--- config.mk ---
export PLATFORM = asap7
export DESIGN_NAME = dma_engine_flat
export DESIGN_NICKNAME = d
export VERILOG_FILES = /design/src/rtl/dma_engine_if.sv /design/src/rtl/dma_engine.sv /design/src/flat_wrapper.sv
export SDC_FILE = /design/constraint.sdc
export NUM_CORES = 1
export LEC_CHECK = 0
export BUFFER_PORTS_ARGS = -buffer_cell BUFx3_ASAP7_75t_R
export CORE_MARGIN = 2.5
export CORE_UTILIZATION = 51
export CORNER = TC
export DETAILED_ROUTE_END_ITERATION = 8
export PLACE_DENSITY_LB_ADDON = 0.25
export RECOVER_POWER = 100
export SLEW_MARGIN = 10
export SYNTH_ARGS = -nofsm -noshare
export SYNTH_HDL_FRONTEND = slang
export SYNTH_SLANG_ARGS = --single-unit
--- constraint.sdc ---
# times in ps, capacitances in fF
create_clock -name clk -period 330 [get_ports clk]
set_input_delay 16.5 -clock clk [delete_from_list [all_inputs] [get_ports clk]]
set_output_delay 16.5 -clock clk [all_outputs]
set_load 5 [all_outputs]
--- src/rtl/dma_engine_if.sv ---
// Femto peripheral bus bundle between the DMA initiator (master) and a responder (slave).
// Responder answers with m_fault in the m_req cycle, or m_resp (with m_rdata) one or more cycles later.
`ifndef BUS_WIDTH
`define BUS_WIDTH 32
`endif
`ifndef BUS_ACC_WIDTH
`define BUS_ACC_WIDTH 2
`endif
`ifndef BUS_ACC_4B
`define BUS_ACC_4B 2'd2
`endif

interface dma_engine_if;
    logic [`BUS_WIDTH-1:0]     m_addr;
    logic                      m_w_rb;
    logic [`BUS_ACC_WIDTH-1:0] m_acc;
    logic [`BUS_WIDTH-1:0]     m_wdata;
    logic                      m_req;
    logic [`BUS_WIDTH-1:0]     m_rdata;
    logic                      m_resp;
    logic                      m_fault;

    modport master (
        output m_addr, m_w_rb, m_acc, m_wdata, m_req,
        input  m_rdata, m_resp, m_fault
    );

    modport slave (
        input  m_addr, m_w_rb, m_acc, m_wdata, m_req,
        output m_rdata, m_resp, m_fault
    );
endinterface

--- src/rtl/dma_engine.sv ---
// Word-copy DMA engine: reads len 4-byte words from src, writes them to dst, one bus transaction at a time.
// Latency: 4 cycles per word with single-cycle responder replies; done pulses the cycle after the last write response.
// Backpressure: waits indefinitely for m_resp; m_fault aborts. Optional DMA_FILL_EN adds a write-only fill mode.
`ifndef BUS_WIDTH
`define BUS_WIDTH 32
`endif
`ifndef BUS_ACC_WIDTH
`define BUS_ACC_WIDTH 2
`endif
`ifndef BUS_ACC_4B
`define BUS_ACC_4B 2'd2
`endif

module dma_engine #(
    parameter int LEN_WIDTH = 16
) (
    input  logic                  clk,
    input  logic                  rstn,
    input  logic                  start,
    input  logic [`BUS_WIDTH-1:0] src,
    input  logic [`BUS_WIDTH-1:0] dst,
    input  logic [LEN_WIDTH-1:0]  len,
`ifdef DMA_FILL_EN
    input  logic                  fill,
    input  logic [`BUS_WIDTH-1:0] fill_data,
`endif
    output logic                  busy,
    output logic                  done,
    output logic                  err,
    dma_engine_if.master          bus
);

    typedef enum logic [2:0] {
        IDLE    = 3'd0,
        RD_REQ  = 3'd1,
        RD_WAIT = 3'd2,
        WR_REQ  = 3'd3,
        WR_WAIT = 3'd4
    } state_t;

    state_t                  state_q, state_d;
    logic [`BUS_WIDTH-1:0]   src_q, src_d;
    logic [`BUS_WIDTH-1:0]   dst_q, dst_d;
    logic [LEN_WIDTH-1:0]    cnt_q, cnt_d;
    logic [`BUS_WIDTH-1:0]   buf_q, buf_d;
    logic                    done_q, done_d;
    logic                    err_q, err_d;
    logic                    fill_q, fill_d;
    logic                    start_fill;
    logic [`BUS_WIDTH-1:0]   start_fill_data;

`ifdef DMA_FILL_EN
    assign start_fill      = fill;
    assign start_fill_data = fill_data;
`else
    assign start_fill      = 1'b0;
    assign start_fill_data = '0;
`endif

    always_ff @(posedge clk) begin
        if (!rstn) begin
            state_q <= IDLE;
            src_q   <= '0;
            dst_q   <= '0;
            cnt_q   <= '0;
            buf_q   <= '0;
            done_q  <= 1'b0;
            err_q   <= 1'b0;
            fill_q  <= 1'b0;
        end else begin
            state_q <= state_d;
            src_q   <= src_d;
            dst_q   <= dst_d;
            cnt_q   <= cnt_d;
            buf_q   <= buf_d;
            done_q  <= done_d;
            err_q   <= err_d;
            fill_q  <= fill_d;
        end
    end

    always_comb begin
        state_d     = state_q;
        src_d       = src_q;
        dst_d       = dst_q;
        cnt_d       = cnt_q;
        buf_d       = buf_q;
        done_d      = 1'b0;
        err_d       = err_q;
        fill_d      = fill_q;
        bus.m_req   = 1'b0;
        bus.m_addr  = '0;
        bus.m_w_rb  = 1'b0;
        bus.m_acc   = '0;
        bus.m_wdata = '0;

        unique case (state_q)
            IDLE: begin
                if (start) begin
                    err_d = 1'b0;
                    if (len == '0) begin
                        done_d = 1'b0 | 1'b1;
                    end else begin
                        src_d  = src;
                        dst_d  = dst;
                        cnt_d  = len;
                        fill_d = start_fill;
                        // Fill mode preloads the write buffer and never reads.
                        if (start_fill) begin
                            buf_d   = start_fill_data;
                            state_d = WR_REQ;
                        end else begin
                            state_d = RD_REQ;
                        end
                    end
                end
            end
            RD_REQ: begin
                bus.m_req  = 1'b1;
                bus.m_addr = src_q;
                bus.m_acc  = `BUS_ACC_4B;
                if (bus.m_fault) begin
                    state_d = IDLE;
                    err_d   = 1'b1;
                    done_d  = 1'b1;
                end else begin
                    state_d = RD_WAIT;
                end
            end
            RD_WAIT: begin
                if (bus.m_resp) begin
                    buf_d   = bus.m_rdata;
                    state_d = WR_REQ;
                end
            end
            WR_REQ: begin
                bus.m_req   = 1'b1;
                bus.m_addr  = dst_q;
                bus.m_w_rb  = 1'b1;
                bus.m_acc   = `BUS_ACC_4B;
                bus.m_wdata = buf_q;
                if (bus.m_fault) begin
                    state_d = IDLE;
                    err_d   = 1'b1;
                    done_d  = 1'b1;
                end else begin
                    state_d = WR_WAIT;
                end
            end
            WR_WAIT: begin
                if (bus.m_resp) begin
                    src_d = src_q + `BUS_WIDTH'(4);
                    dst_d = dst_q + `BUS_WIDTH'(4);
                    cnt_d = cnt_q - LEN_WIDTH'(1);
                    if (cnt_q == LEN_WIDTH'(1)) begin
                        state_d = IDLE;
                        done_d  = 1'b1;
                    end else if (fill_q) begin
                        state_d = WR_REQ;
                    end else begin
                        state_d = RD_REQ;
                    end
                end
            end
            default: state_d = IDLE;
        endcase
    end

    assign busy = (state_q != IDLE);
    assign done = done_q;
    assign err  = err_q;

endmodule

--- src/flat_wrapper.sv ---
// flat-port wrapper written by rule: the top's interface ports become plain ports
module dma_engine_flat 
#(
    parameter int LEN_WIDTH = 16
)
  (clk, rstn, start, src, dst, len, busy, done, err, bus_m_addr, bus_m_w_rb, bus_m_acc, bus_m_wdata, bus_m_req, bus_m_rdata, bus_m_resp, bus_m_fault);
  dma_engine_if bus_i ();
  input  logic clk;
  input  logic rstn;
  input  logic start;
  input  logic [`BUS_WIDTH-1:0] src;
  input  logic [`BUS_WIDTH-1:0] dst;
  input  logic [LEN_WIDTH-1:0] len;
  output logic busy;
  output logic done;
  output logic err;
  output wire logic [$bits(bus_i.m_addr)-1:0] bus_m_addr;
  output wire logic [$bits(bus_i.m_w_rb)-1:0] bus_m_w_rb;
  output wire logic [$bits(bus_i.m_acc)-1:0] bus_m_acc;
  output wire logic [$bits(bus_i.m_wdata)-1:0] bus_m_wdata;
  output wire logic [$bits(bus_i.m_req)-1:0] bus_m_req;
  input wire logic [$bits(bus_i.m_rdata)-1:0] bus_m_rdata;
  input wire logic [$bits(bus_i.m_resp)-1:0] bus_m_resp;
  input wire logic [$bits(bus_i.m_fault)-1:0] bus_m_fault;
  assign bus_m_addr = bus_i.m_addr;
  assign bus_m_w_rb = bus_i.m_w_rb;
  assign bus_m_acc = bus_i.m_acc;
  assign bus_m_wdata = bus_i.m_wdata;
  assign bus_m_req = bus_i.m_req;
  assign bus_i.m_rdata = bus_m_rdata;
  assign bus_i.m_resp = bus_m_resp;
  assign bus_i.m_fault = bus_m_fault;
  dma_engine #(.LEN_WIDTH(LEN_WIDTH)) u_core (.clk(clk), .rstn(rstn), .start(start), .src(src), .dst(dst), .len(len), .busy(busy), .done(done), .err(err), .bus(bus_i));
endmodule
Word level (Yosys, flattened, before mapping):

Index checks and enable logic that the tools add are counted.

* input bits: 117
* output and inout bits: 71
* register bits after elaboration: 117

* add/sub/neg operators: 3
* reductions and logical operators: 10
* muxes and demuxes: 34
* equal/unequal tests: 10

Operators with widths (number)
* $mux W32: 7
* $pmux W32 S2: 3
* $add A32 B3 Y32 const B: 2
* $mux W16: 3
* $pmux W16 S2: 1
* $eq A16 B1 Y1 const B: 1
* $logic_not A16 Y1: 1
* $sub A16 B1 Y16 const B: 1
* $mux W3: 5
* $pmux W3 S5: 1
* $mux W1: 10
* $ne A2 B2 Y1 const B: 4
* $reduce_and A4 Y1: 2
* $eq A3 B2 Y1 const B: 2
* $mux W2: 2
* $reduce_bool A2 Y1: 2
* $eq A3 B1 Y1 const B: 1
* $eq A3 B3 Y1 const B: 1
* $logic_not A3 Y1: 1
* $pmux W1 S3: 1
* $reduce_and A3 Y1: 1
* $reduce_bool A3 Y1: 1
* $ne A2 B1 Y1 const B: 1
* $pmux W1 S2: 1
* other kinds (2): 2

Longest topological paths before layout:

Gate-level depths: netlist (run 1).

* depth in word-level cells: 4
* depth in mapped cells: 9
* gate-level depth less buffers: 6

Worst setup path before layout (run 1):

OpenSTA, ideal clock, no wires.

* path kind: register to register
* start point: reg u_core.dst_q[9]
* end point: reg u_core.dst_q[25]
* required time: 323.2 ps
* data arrival time: 316.5 ps
* clock period less this slack: 323.3 ps
* cell stages (with the launch flop): 7
* path buffers: 0
* slack: 6.7 ps
* setup time: 6.8 ps
* cells stage by stage: DFFHQNx1 > OR4x1 > OR3x1 > OR4x1 > OA21x2 > AO221x1 > OA211x2

* longest elaborated chain between the ends: 3

RTL lines
* start, declared: line dma_engine.sv:43 `` logic [`BUS_WIDTH-1:0] dst_q, dst_d; ``
* start signal, assigned: line dma_engine.sv:73 `dst_q <= dst_d;`
* $add A32 B3 Y32: line dma_engine.sv:153 `` dst_d = dst_q + `BUS_WIDTH'(4); ``
* $mux W32: line dma_engine.sv:151 `if (bus.m_resp) begin`
* $pmux W32 S2: line dma_engine.sv:97 `unique case (state_q)`

Every way passes these cells. The select of a mux whose other input is x is not followed.
A chain may end at the register's enable or synchronous reset.

Worst setup path after layout (run 1):

* start point: reg u_core.state_q[1]
* end point: reg u_core.src_q[3]

* longest elaborated chain between the ends: 3
* elaborated cells between the ends (all ways): 8
* classes of those cells: eq/ne: 4; mux: 1; reduce/logical: 3

RTL lines
* start, declared: line dma_engine.sv:41 `state_t state_q, state_d;`
* start signal, assigned: line dma_engine.sv:71 `state_q <= state_d;`
* $eq A3 B3 Y1 or $logic_not A3 Y1 (tied branches): line dma_engine.sv:97
* $ne A2 B2 Y1 (no source line) or $reduce_bool A2 Y1 (tied branches)
* $reduce_and A4 Y1 (no source line)
* end signal, assigned: line dma_engine.sv:72 `src_q <= src_d;`
* end, declared: line dma_engine.sv:42 `` logic [`BUS_WIDTH-1:0] src_q, src_d; ``

Several ways; a longest one is shown, not always the timed one.

==> results.ini, run 1 <==
[run_status]
outcome = finished with violations
violations = setup timing

[pwr]
combinationalPowerShare_pct = 25.5
p_clk_share_pct = 39.1
p_switching_mw = 0.384
power_density_nw_per_um2 = 9030
seq_power_share_pct = 35.4
total_leakage_power_nw = 160
ir_worst_vdd_mv = 4.62
swShare_pct = 27.4
internal_power_mw = 1.02

[timing]
slew_headroom_pct = 47.5
tightest_slew_ps = 168
max_freq_ghz = 3.00
skew_ps = 7.09
finalSetupViolCount = 1
slew_violations = 0
grt_setup_unrepaired = true
period_needed_ps = 333
setup_slack_ps = -3.16
report.final.hold_viol_count = 0
min_period_over_period_pct = 101

[critical_path]
path_max_fanout = 79
cp.arrival_ps = 411
r2r_setup_slack_ps = -3
worstReg2RegStart = u_core.state_q[1]
cp.required_ps = 408
start_kind = flip-flop
reg2reg_depth = 8
path_class = reg -> reg
reg2reg_to = u_core.src_q[3]
end_kind = flip-flop

[synth]
syn_avg_cell_area_um2 = 0.116
seq_area_frac_synth_pct = 31.2
synth-seq-cells = 117
synth_area_um2 = 109
ys_async_sr_fraction_pct = 0
synth_warnings = 1
synth_flop_cell = DFFHQNx1
synthCells = 938
synth_nets = 1055
synth.distinct_cells = 30

[routing]
avgRoutedWirePerCell_um = 2.29
first_pass_iters = 4
drtAntennaViolNets = 0
via_per_inst = 7.31
drc = 0
dr_wl_m3_um = 1630
wl_um = 3430
drt_iter0_markers = 346
dr_total_vias = 10936
dr_wl_m4_um = 429
highest_layer = M6
m2_length_um = 1200

[clock_tree]
htreeDepth = 4
cts_tree = done
clk_path_buf_depth = 2
root_buffer = BUFx4
cts_buffers = 17
clkLatencyLatePin_ps = 86
cts_sinks = 117
clk_pin_slew_ps = 16

[floorplan]
core_area_um2 = 209
die_w_um = 19.6
ios = 188
fp.dieH_um = 19.6
die_area_um2 = 386
initial_utilization_pct = 52.4
core.rowCount = 53

[placement]
post_dp_cell_area_um2 = 128
dp.cells = 1203
place_hpwl_um = 2190
io_buffer_count = 186
place_congestion = 0.559

[hold_path]
min-delay-start = src[30]
hp-class = in -> reg
min_to = u_core.src_q[30]
worstHoldPathCells = 5

[run]
maxCapViolations = 0

[global_route]
grt_pass1_wl_um = 5150
grt_usage_pct = 10.2
grt_max_degree = 80
grt_overflow = 0
grt_pass1_vias = 9857

[final_layout]
layout.cells.non_filler = 1496
area_growth_pct = 42.0
layout_common_cells = BUFx2, BUFx3, DFFHQNx1
final_nets = 1494
design_area_um2 = 155
drive_gt1_share_pct = 55.3
final_common_cell = BUFx2
fin_util_pct = 74.4
diodes = 0

[area by class of cell]
cell class | count | area (um^2)
timing repair buffer | 506 | 42.7
inverter | 88 | 3.91
tap | 106 | 3.09
tie | 1 | 0.0437
clock inverter | 6 | 0.539
multi-input combinational | 646 | 65.3
clock buffer | 26 | 5.51
sequential | 117 | 34.1
fill | 1034 | 53.5
[kinds of logic after synthesis]
group | Yosys count | share of synthesized area [%]
AO/OA/AOI/OAI | 330 | 33.3
other | 1 | 0.0400
buffers and inverters | 174 | 9.34
AND/OR/NAND/NOR | 315 | 26.0
XOR/XNOR | 1 | 0.147
flip-flops | 117 | 31.2
[stage by stage]
stage | hold WS [ps] | power (mW) | setup WS (ps) | setup TNS [ps]
2_1_floorplan | 28.6 | 0.720 | 6.73 | 0
3_3_place_gp | 50.9 | 0.800 | 26.0 | 0
3_5_place_dp | 51.1 | 0.802 | 22.9 | 0
4_1_cts | 0.228 | 1.39 | 4.90 | 0
5_1_grt | 0.347 | 1.43 | -7.71 | -91.4
6_report | 3.82 | 1.40 | -3.16 | -3.16
[power by group through the flow]
| stage | logic (mW) | registers [mW] | clock network [mW] |
|---|---|---|---|
| after CTS | 0.346 | 0.495 | 0.549 |
| after global placement | 0.293 | 0.508 | 0 |
| after floorplan | 0.210 | 0.510 | 0 |
| final | 0.357 | 0.496 | 0.548 |
| after global routing | 0.372 | 0.497 | 0.564 |
| after detailed placement | 0.294 | 0.508 | 0 |
[flip-flops by register name, summed over array words and instances, names as in the netlist]
register        cells
u_core.dst_q       32
u_core.err          1
u_core.state_q      3
u_core.src_q       32
u_core.done         1
u_core.buf_q       32
u_core.cnt_q       16
[per-layer routing]
| layer | track usage (%) | vias to the layer above |
|---|---|---|
| M7 | 0 | - |
| M6 | 0 | 0 |
| M5 | 3.15 | 2 |
| M4 | 3.84 | 126 |
| M3 | 20.1 | 860 |
| M2 | 22.3 | 5743 |
| M1 | - | 4205 |
[worst max-delay path, cell delays in order (launching register included)]
cell      delay [ps]
DFFHQNx1          58
BUFx2             30
NAND2x1           20
NOR2x1            20
BUFx10            36
AND3x1            43
AO21x1            22
AND2x2            18
AO32x1            29
[worst max path at each step]
stage	cells after the start	slack [ps]	startpoint	end
2_1_floorplan	6	7	u_core.dst_q[9]	u_core.dst_q[25]
3_3_place_gp	8	26	len[0]	u_core.dst_q[19]
3_5_place_dp	8	23	len[0]	u_core.dst_q[19]
4_1_cts	6	5	u_core.state_q[0]	bus_m_addr[30]
5_1_grt	8	-8	u_core.state_q[0]	bus_m_wdata[11]
6_report	8	-3	u_core.state_q[1]	u_core.src_q[3]
[repair_timing]
| action | 4_1_cts | 5_1_grt |
|---|---|---|
| hold endpoints to repair | 115 | 10 |
| setup endpoints to repair | 63 | 71 |
| hold buffers | 233 | 10 |
| pin swaps | 0 | 3 |
| setup buffers | 5 | 9 |
| resized for setup | 17 | 16 |
| gates cloned | 2 | 2 |
[Yosys cell counts, types with 21 or more instances]
library cell / instances / area, um^2
OR3x1: 27 / 2.36
AND3x1: 29 / 2.54
NAND2x1: 88 / 7.70
OA21x2: 58 / 5.92
AND2x2: 50 / 4.37
INVx1: 88 / 3.85
AO21x1: 72 / 6.30
OAI21x1: 23 / 2.68
NOR2x1: 57 / 4.99
DFFHQNx1: 117 / 34.1
OA211x2: 93 / 10.8
AOI21x1: 21 / 2.45
BUFx2: 84 / 6.12
OR4x1: 23 / 2.35
AO32x1: 33 / 3.85
OR2x2: 21 / 1.84
No activity file was read; power rests on OpenSTA's default activity.
==> inputs of run 2 (changes only) <==
TNS_END_PERCENT = 1   (was default)
==> results.ini, run 2 (same netlist as run 1, synthesis figures left out) <==
[global_route]
grt_max_degree = 80  ; unchanged
grt_pass1_wl_um = 5150  ; unchanged
grt_usage_pct = 10.2  ; unchanged
grt_pass1_vias = 9857  ; unchanged
grt_overflow = 0  ; unchanged

[clock_tree]
cts_tree = done
cts_buffers = 17  ; unchanged
root_buffer = BUFx4
clk_path_buf_depth = 2  ; unchanged
htreeDepth = 4  ; unchanged
clk_pin_slew_ps = 15  ; about the same
cts_sinks = 117  ; unchanged
clkLatencyLatePin_ps = 86  ; about the same

[floorplan]
ios = 188  ; unchanged
core.rowCount = 53  ; unchanged
initial_utilization_pct = 52.4  ; unchanged
die_w_um = 19.6  ; unchanged
die_area_um2 = 386  ; unchanged
fp.dieH_um = 19.6  ; unchanged
core_area_um2 = 209  ; unchanged

[critical_path]
start_kind = flip-flop
reg2reg_to = u_core.src_q[3]
cp.required_ps = 409  ; about the same
r2r_setup_slack_ps = 2  ; +5 ps
path_class = reg -> reg
end_kind = flip-flop
cp.arrival_ps = 407  ; -4 ps
startpoint = u_core.state_q[1]
path_max_fanout = 79  ; unchanged
worstReg2RegStart = u_core.state_q[1]
reg2reg_depth = 8  ; unchanged
cp-endpoint = u_core.src_q[3]

[timing]
period_needed_ps = 328  ; -4.95 ps
report.final.hold_viol_count = 0  ; unchanged
tightest_slew_ps = 158  ; -10.4 ps
min_period_over_period_pct = 99.5  ; -1.5 points
finalSetupViolCount = 0  ; -1
grt_setup_unrepaired = true
max_freq_ghz = 3.05  ; +1.5%
setup_slack_ps = 1.79  ; +4.95 ps
skew_ps = 8.15  ; +1.07 ps
slew_violations = 0  ; unchanged
slew_headroom_pct = 50.7  ; +3.3 points

[routing]
via_per_inst = 7.26  ; -0.70%
avgRoutedWirePerCell_um = 2.30  ; +0.44%
wl_um = 3450  ; +0.44%
dr_total_vias = 10859  ; -0.70%
drt_iter0_markers = 361  ; +4.3%
drtAntennaViolNets = 0  ; unchanged
first_pass_iters = 4  ; unchanged
drc = 0  ; unchanged

[run]
maxCapViolations = 0  ; unchanged

[final_layout]
design_area_um2 = 155  ; about the same
final_common_cell = BUFx2
drive_gt1_share_pct = 55.3  ; -0.072 points
multi_input_area_um2 = 65.2  ; about the same
top_regs = u_core.buf_q (32), u_core.dst_q (32), u_core.src_q (32)
fillCellCount = 1040  ; +0.58%
diodes = 0  ; unchanged
layout_common_cells = BUFx2, BUFx3, DFFHQNx1
final-seq-area_um2 = 34.1  ; unchanged
area_growth_pct = 42.0  ; about the same
final_nets = 1494  ; unchanged

[pwr]
swShare_pct = 27.4  ; about the same
internal_power_mw = 1.02  ; about the same
seq_power_share_pct = 35.4  ; about the same
p_clk_share_pct = 39.1  ; about the same
total_leakage_power_nw = 159  ; about the same
p_switching_mw = 0.384  ; about the same
combinationalPowerShare_pct = 25.5  ; about the same
ir_worst_vdd_mv = 4.62  ; about the same
power_density_nw_per_um2 = 9040  ; about the same

[placement]
post_dp_cell_area_um2 = 128  ; unchanged
dp_slack_ps = 22.9  ; unchanged
place_hpwl_um = 2190  ; unchanged
place_congestion = 0.559  ; unchanged
io_buffer_count = 186  ; unchanged

[run_status]
outcome = finished, final reports clean

[hold_path]
hp-class = in -> reg

## run 2: cell types whose count changed in the layout (fill, tap and decap cells not counted)
cell | previous run | this run
NOR2x2 | 3 | 2
NOR2x1 | 54 | 55
## run 2: area by class of cell
class / count / area share, %
clock inverter: 6 / 0.348
tap: 106 / 1.99
timing repair buffer: 506 / 27.5
clock buffer: 26 / 3.55
sequential: 117 / 22.0
tie: 1 / 0.0282
multi-input combinational: 646 / 42.0
inverter: 88 / 2.52
## run 2: stage by stage
step	hold slack (ps)	power (mW)	TNS (ps)	utilization, %	instances
6_report	3.67	1.40	0	74.3	1496
5_1_grt	0.347	1.43	-83.4	74.3	1496
4_1_cts	0.228	1.39	0	73.1	1475
3_5_place_dp	51.1	0.802	0	61.5	1203
3_3_place_gp	50.9	0.800	0	61.5	1203
2_1_floorplan	28.6	0.720	0	-	938
## run 2: layer usage
metal / track usage, % / wire length (um) / vias to the layer above
M7: 0 / 0 / -
M6: 0 / 0 / 0
M5: 3.15 / 161 / 0
M4: 3.84 / 418 / 119
M3: 20.1 / 1650 / 810
M2: 22.3 / 1220 / 5725
M1: - / - / 4205
## run 2: critical path, cell delays in order, from the launching register on
cell      delay [ps]
DFFHQNx1          58
BUFx2             30
NAND2x1           20
NOR2x1            19
BUFx10            36
AND3x1            42
AO21x1            22
AND2x2            18
AO32x1            29
## run 2: how the worst min path moves through the flow
stage                               start           endpoint  slack (ps)  cells past startpoint
final                             src[23]   u_core.src_q[23]           4                      4
after global routing              dst[31]   u_core.dst_q[31]         0.3                      5
after CTS                         src[29]   u_core.src_q[29]         0.2                      4
after detailed placement  bus_m_rdata[19]   u_core.buf_q[19]          51                      2
after global placement    bus_m_rdata[27]   u_core.buf_q[27]          51                      2
after floorplan               bus_m_fault  u_core.state_q[2]          29                      2
## run 2: repair_timing
action | in CTS | in global routing
hold buffers | 233 | 10
cloned | 2 | 2
gates resized for setup | 17 | 15
setup endpoints to repair | 63 | 71
pin swaps | 0 | 3
endpoints found under the hold margin | 115 | 10
setup buffers | 5 | 9
## run 2: power groups by stage
stage          logic (mW)  registers (mW)  clock network (mW)
3_5_place_dp        0.294           0.508                   0
4_1_cts             0.346           0.495               0.549
5_1_grt             0.372           0.497               0.564
2_1_floorplan       0.210           0.510                   0
6_report            0.358           0.496               0.549
3_3_place_gp        0.293           0.508                   0
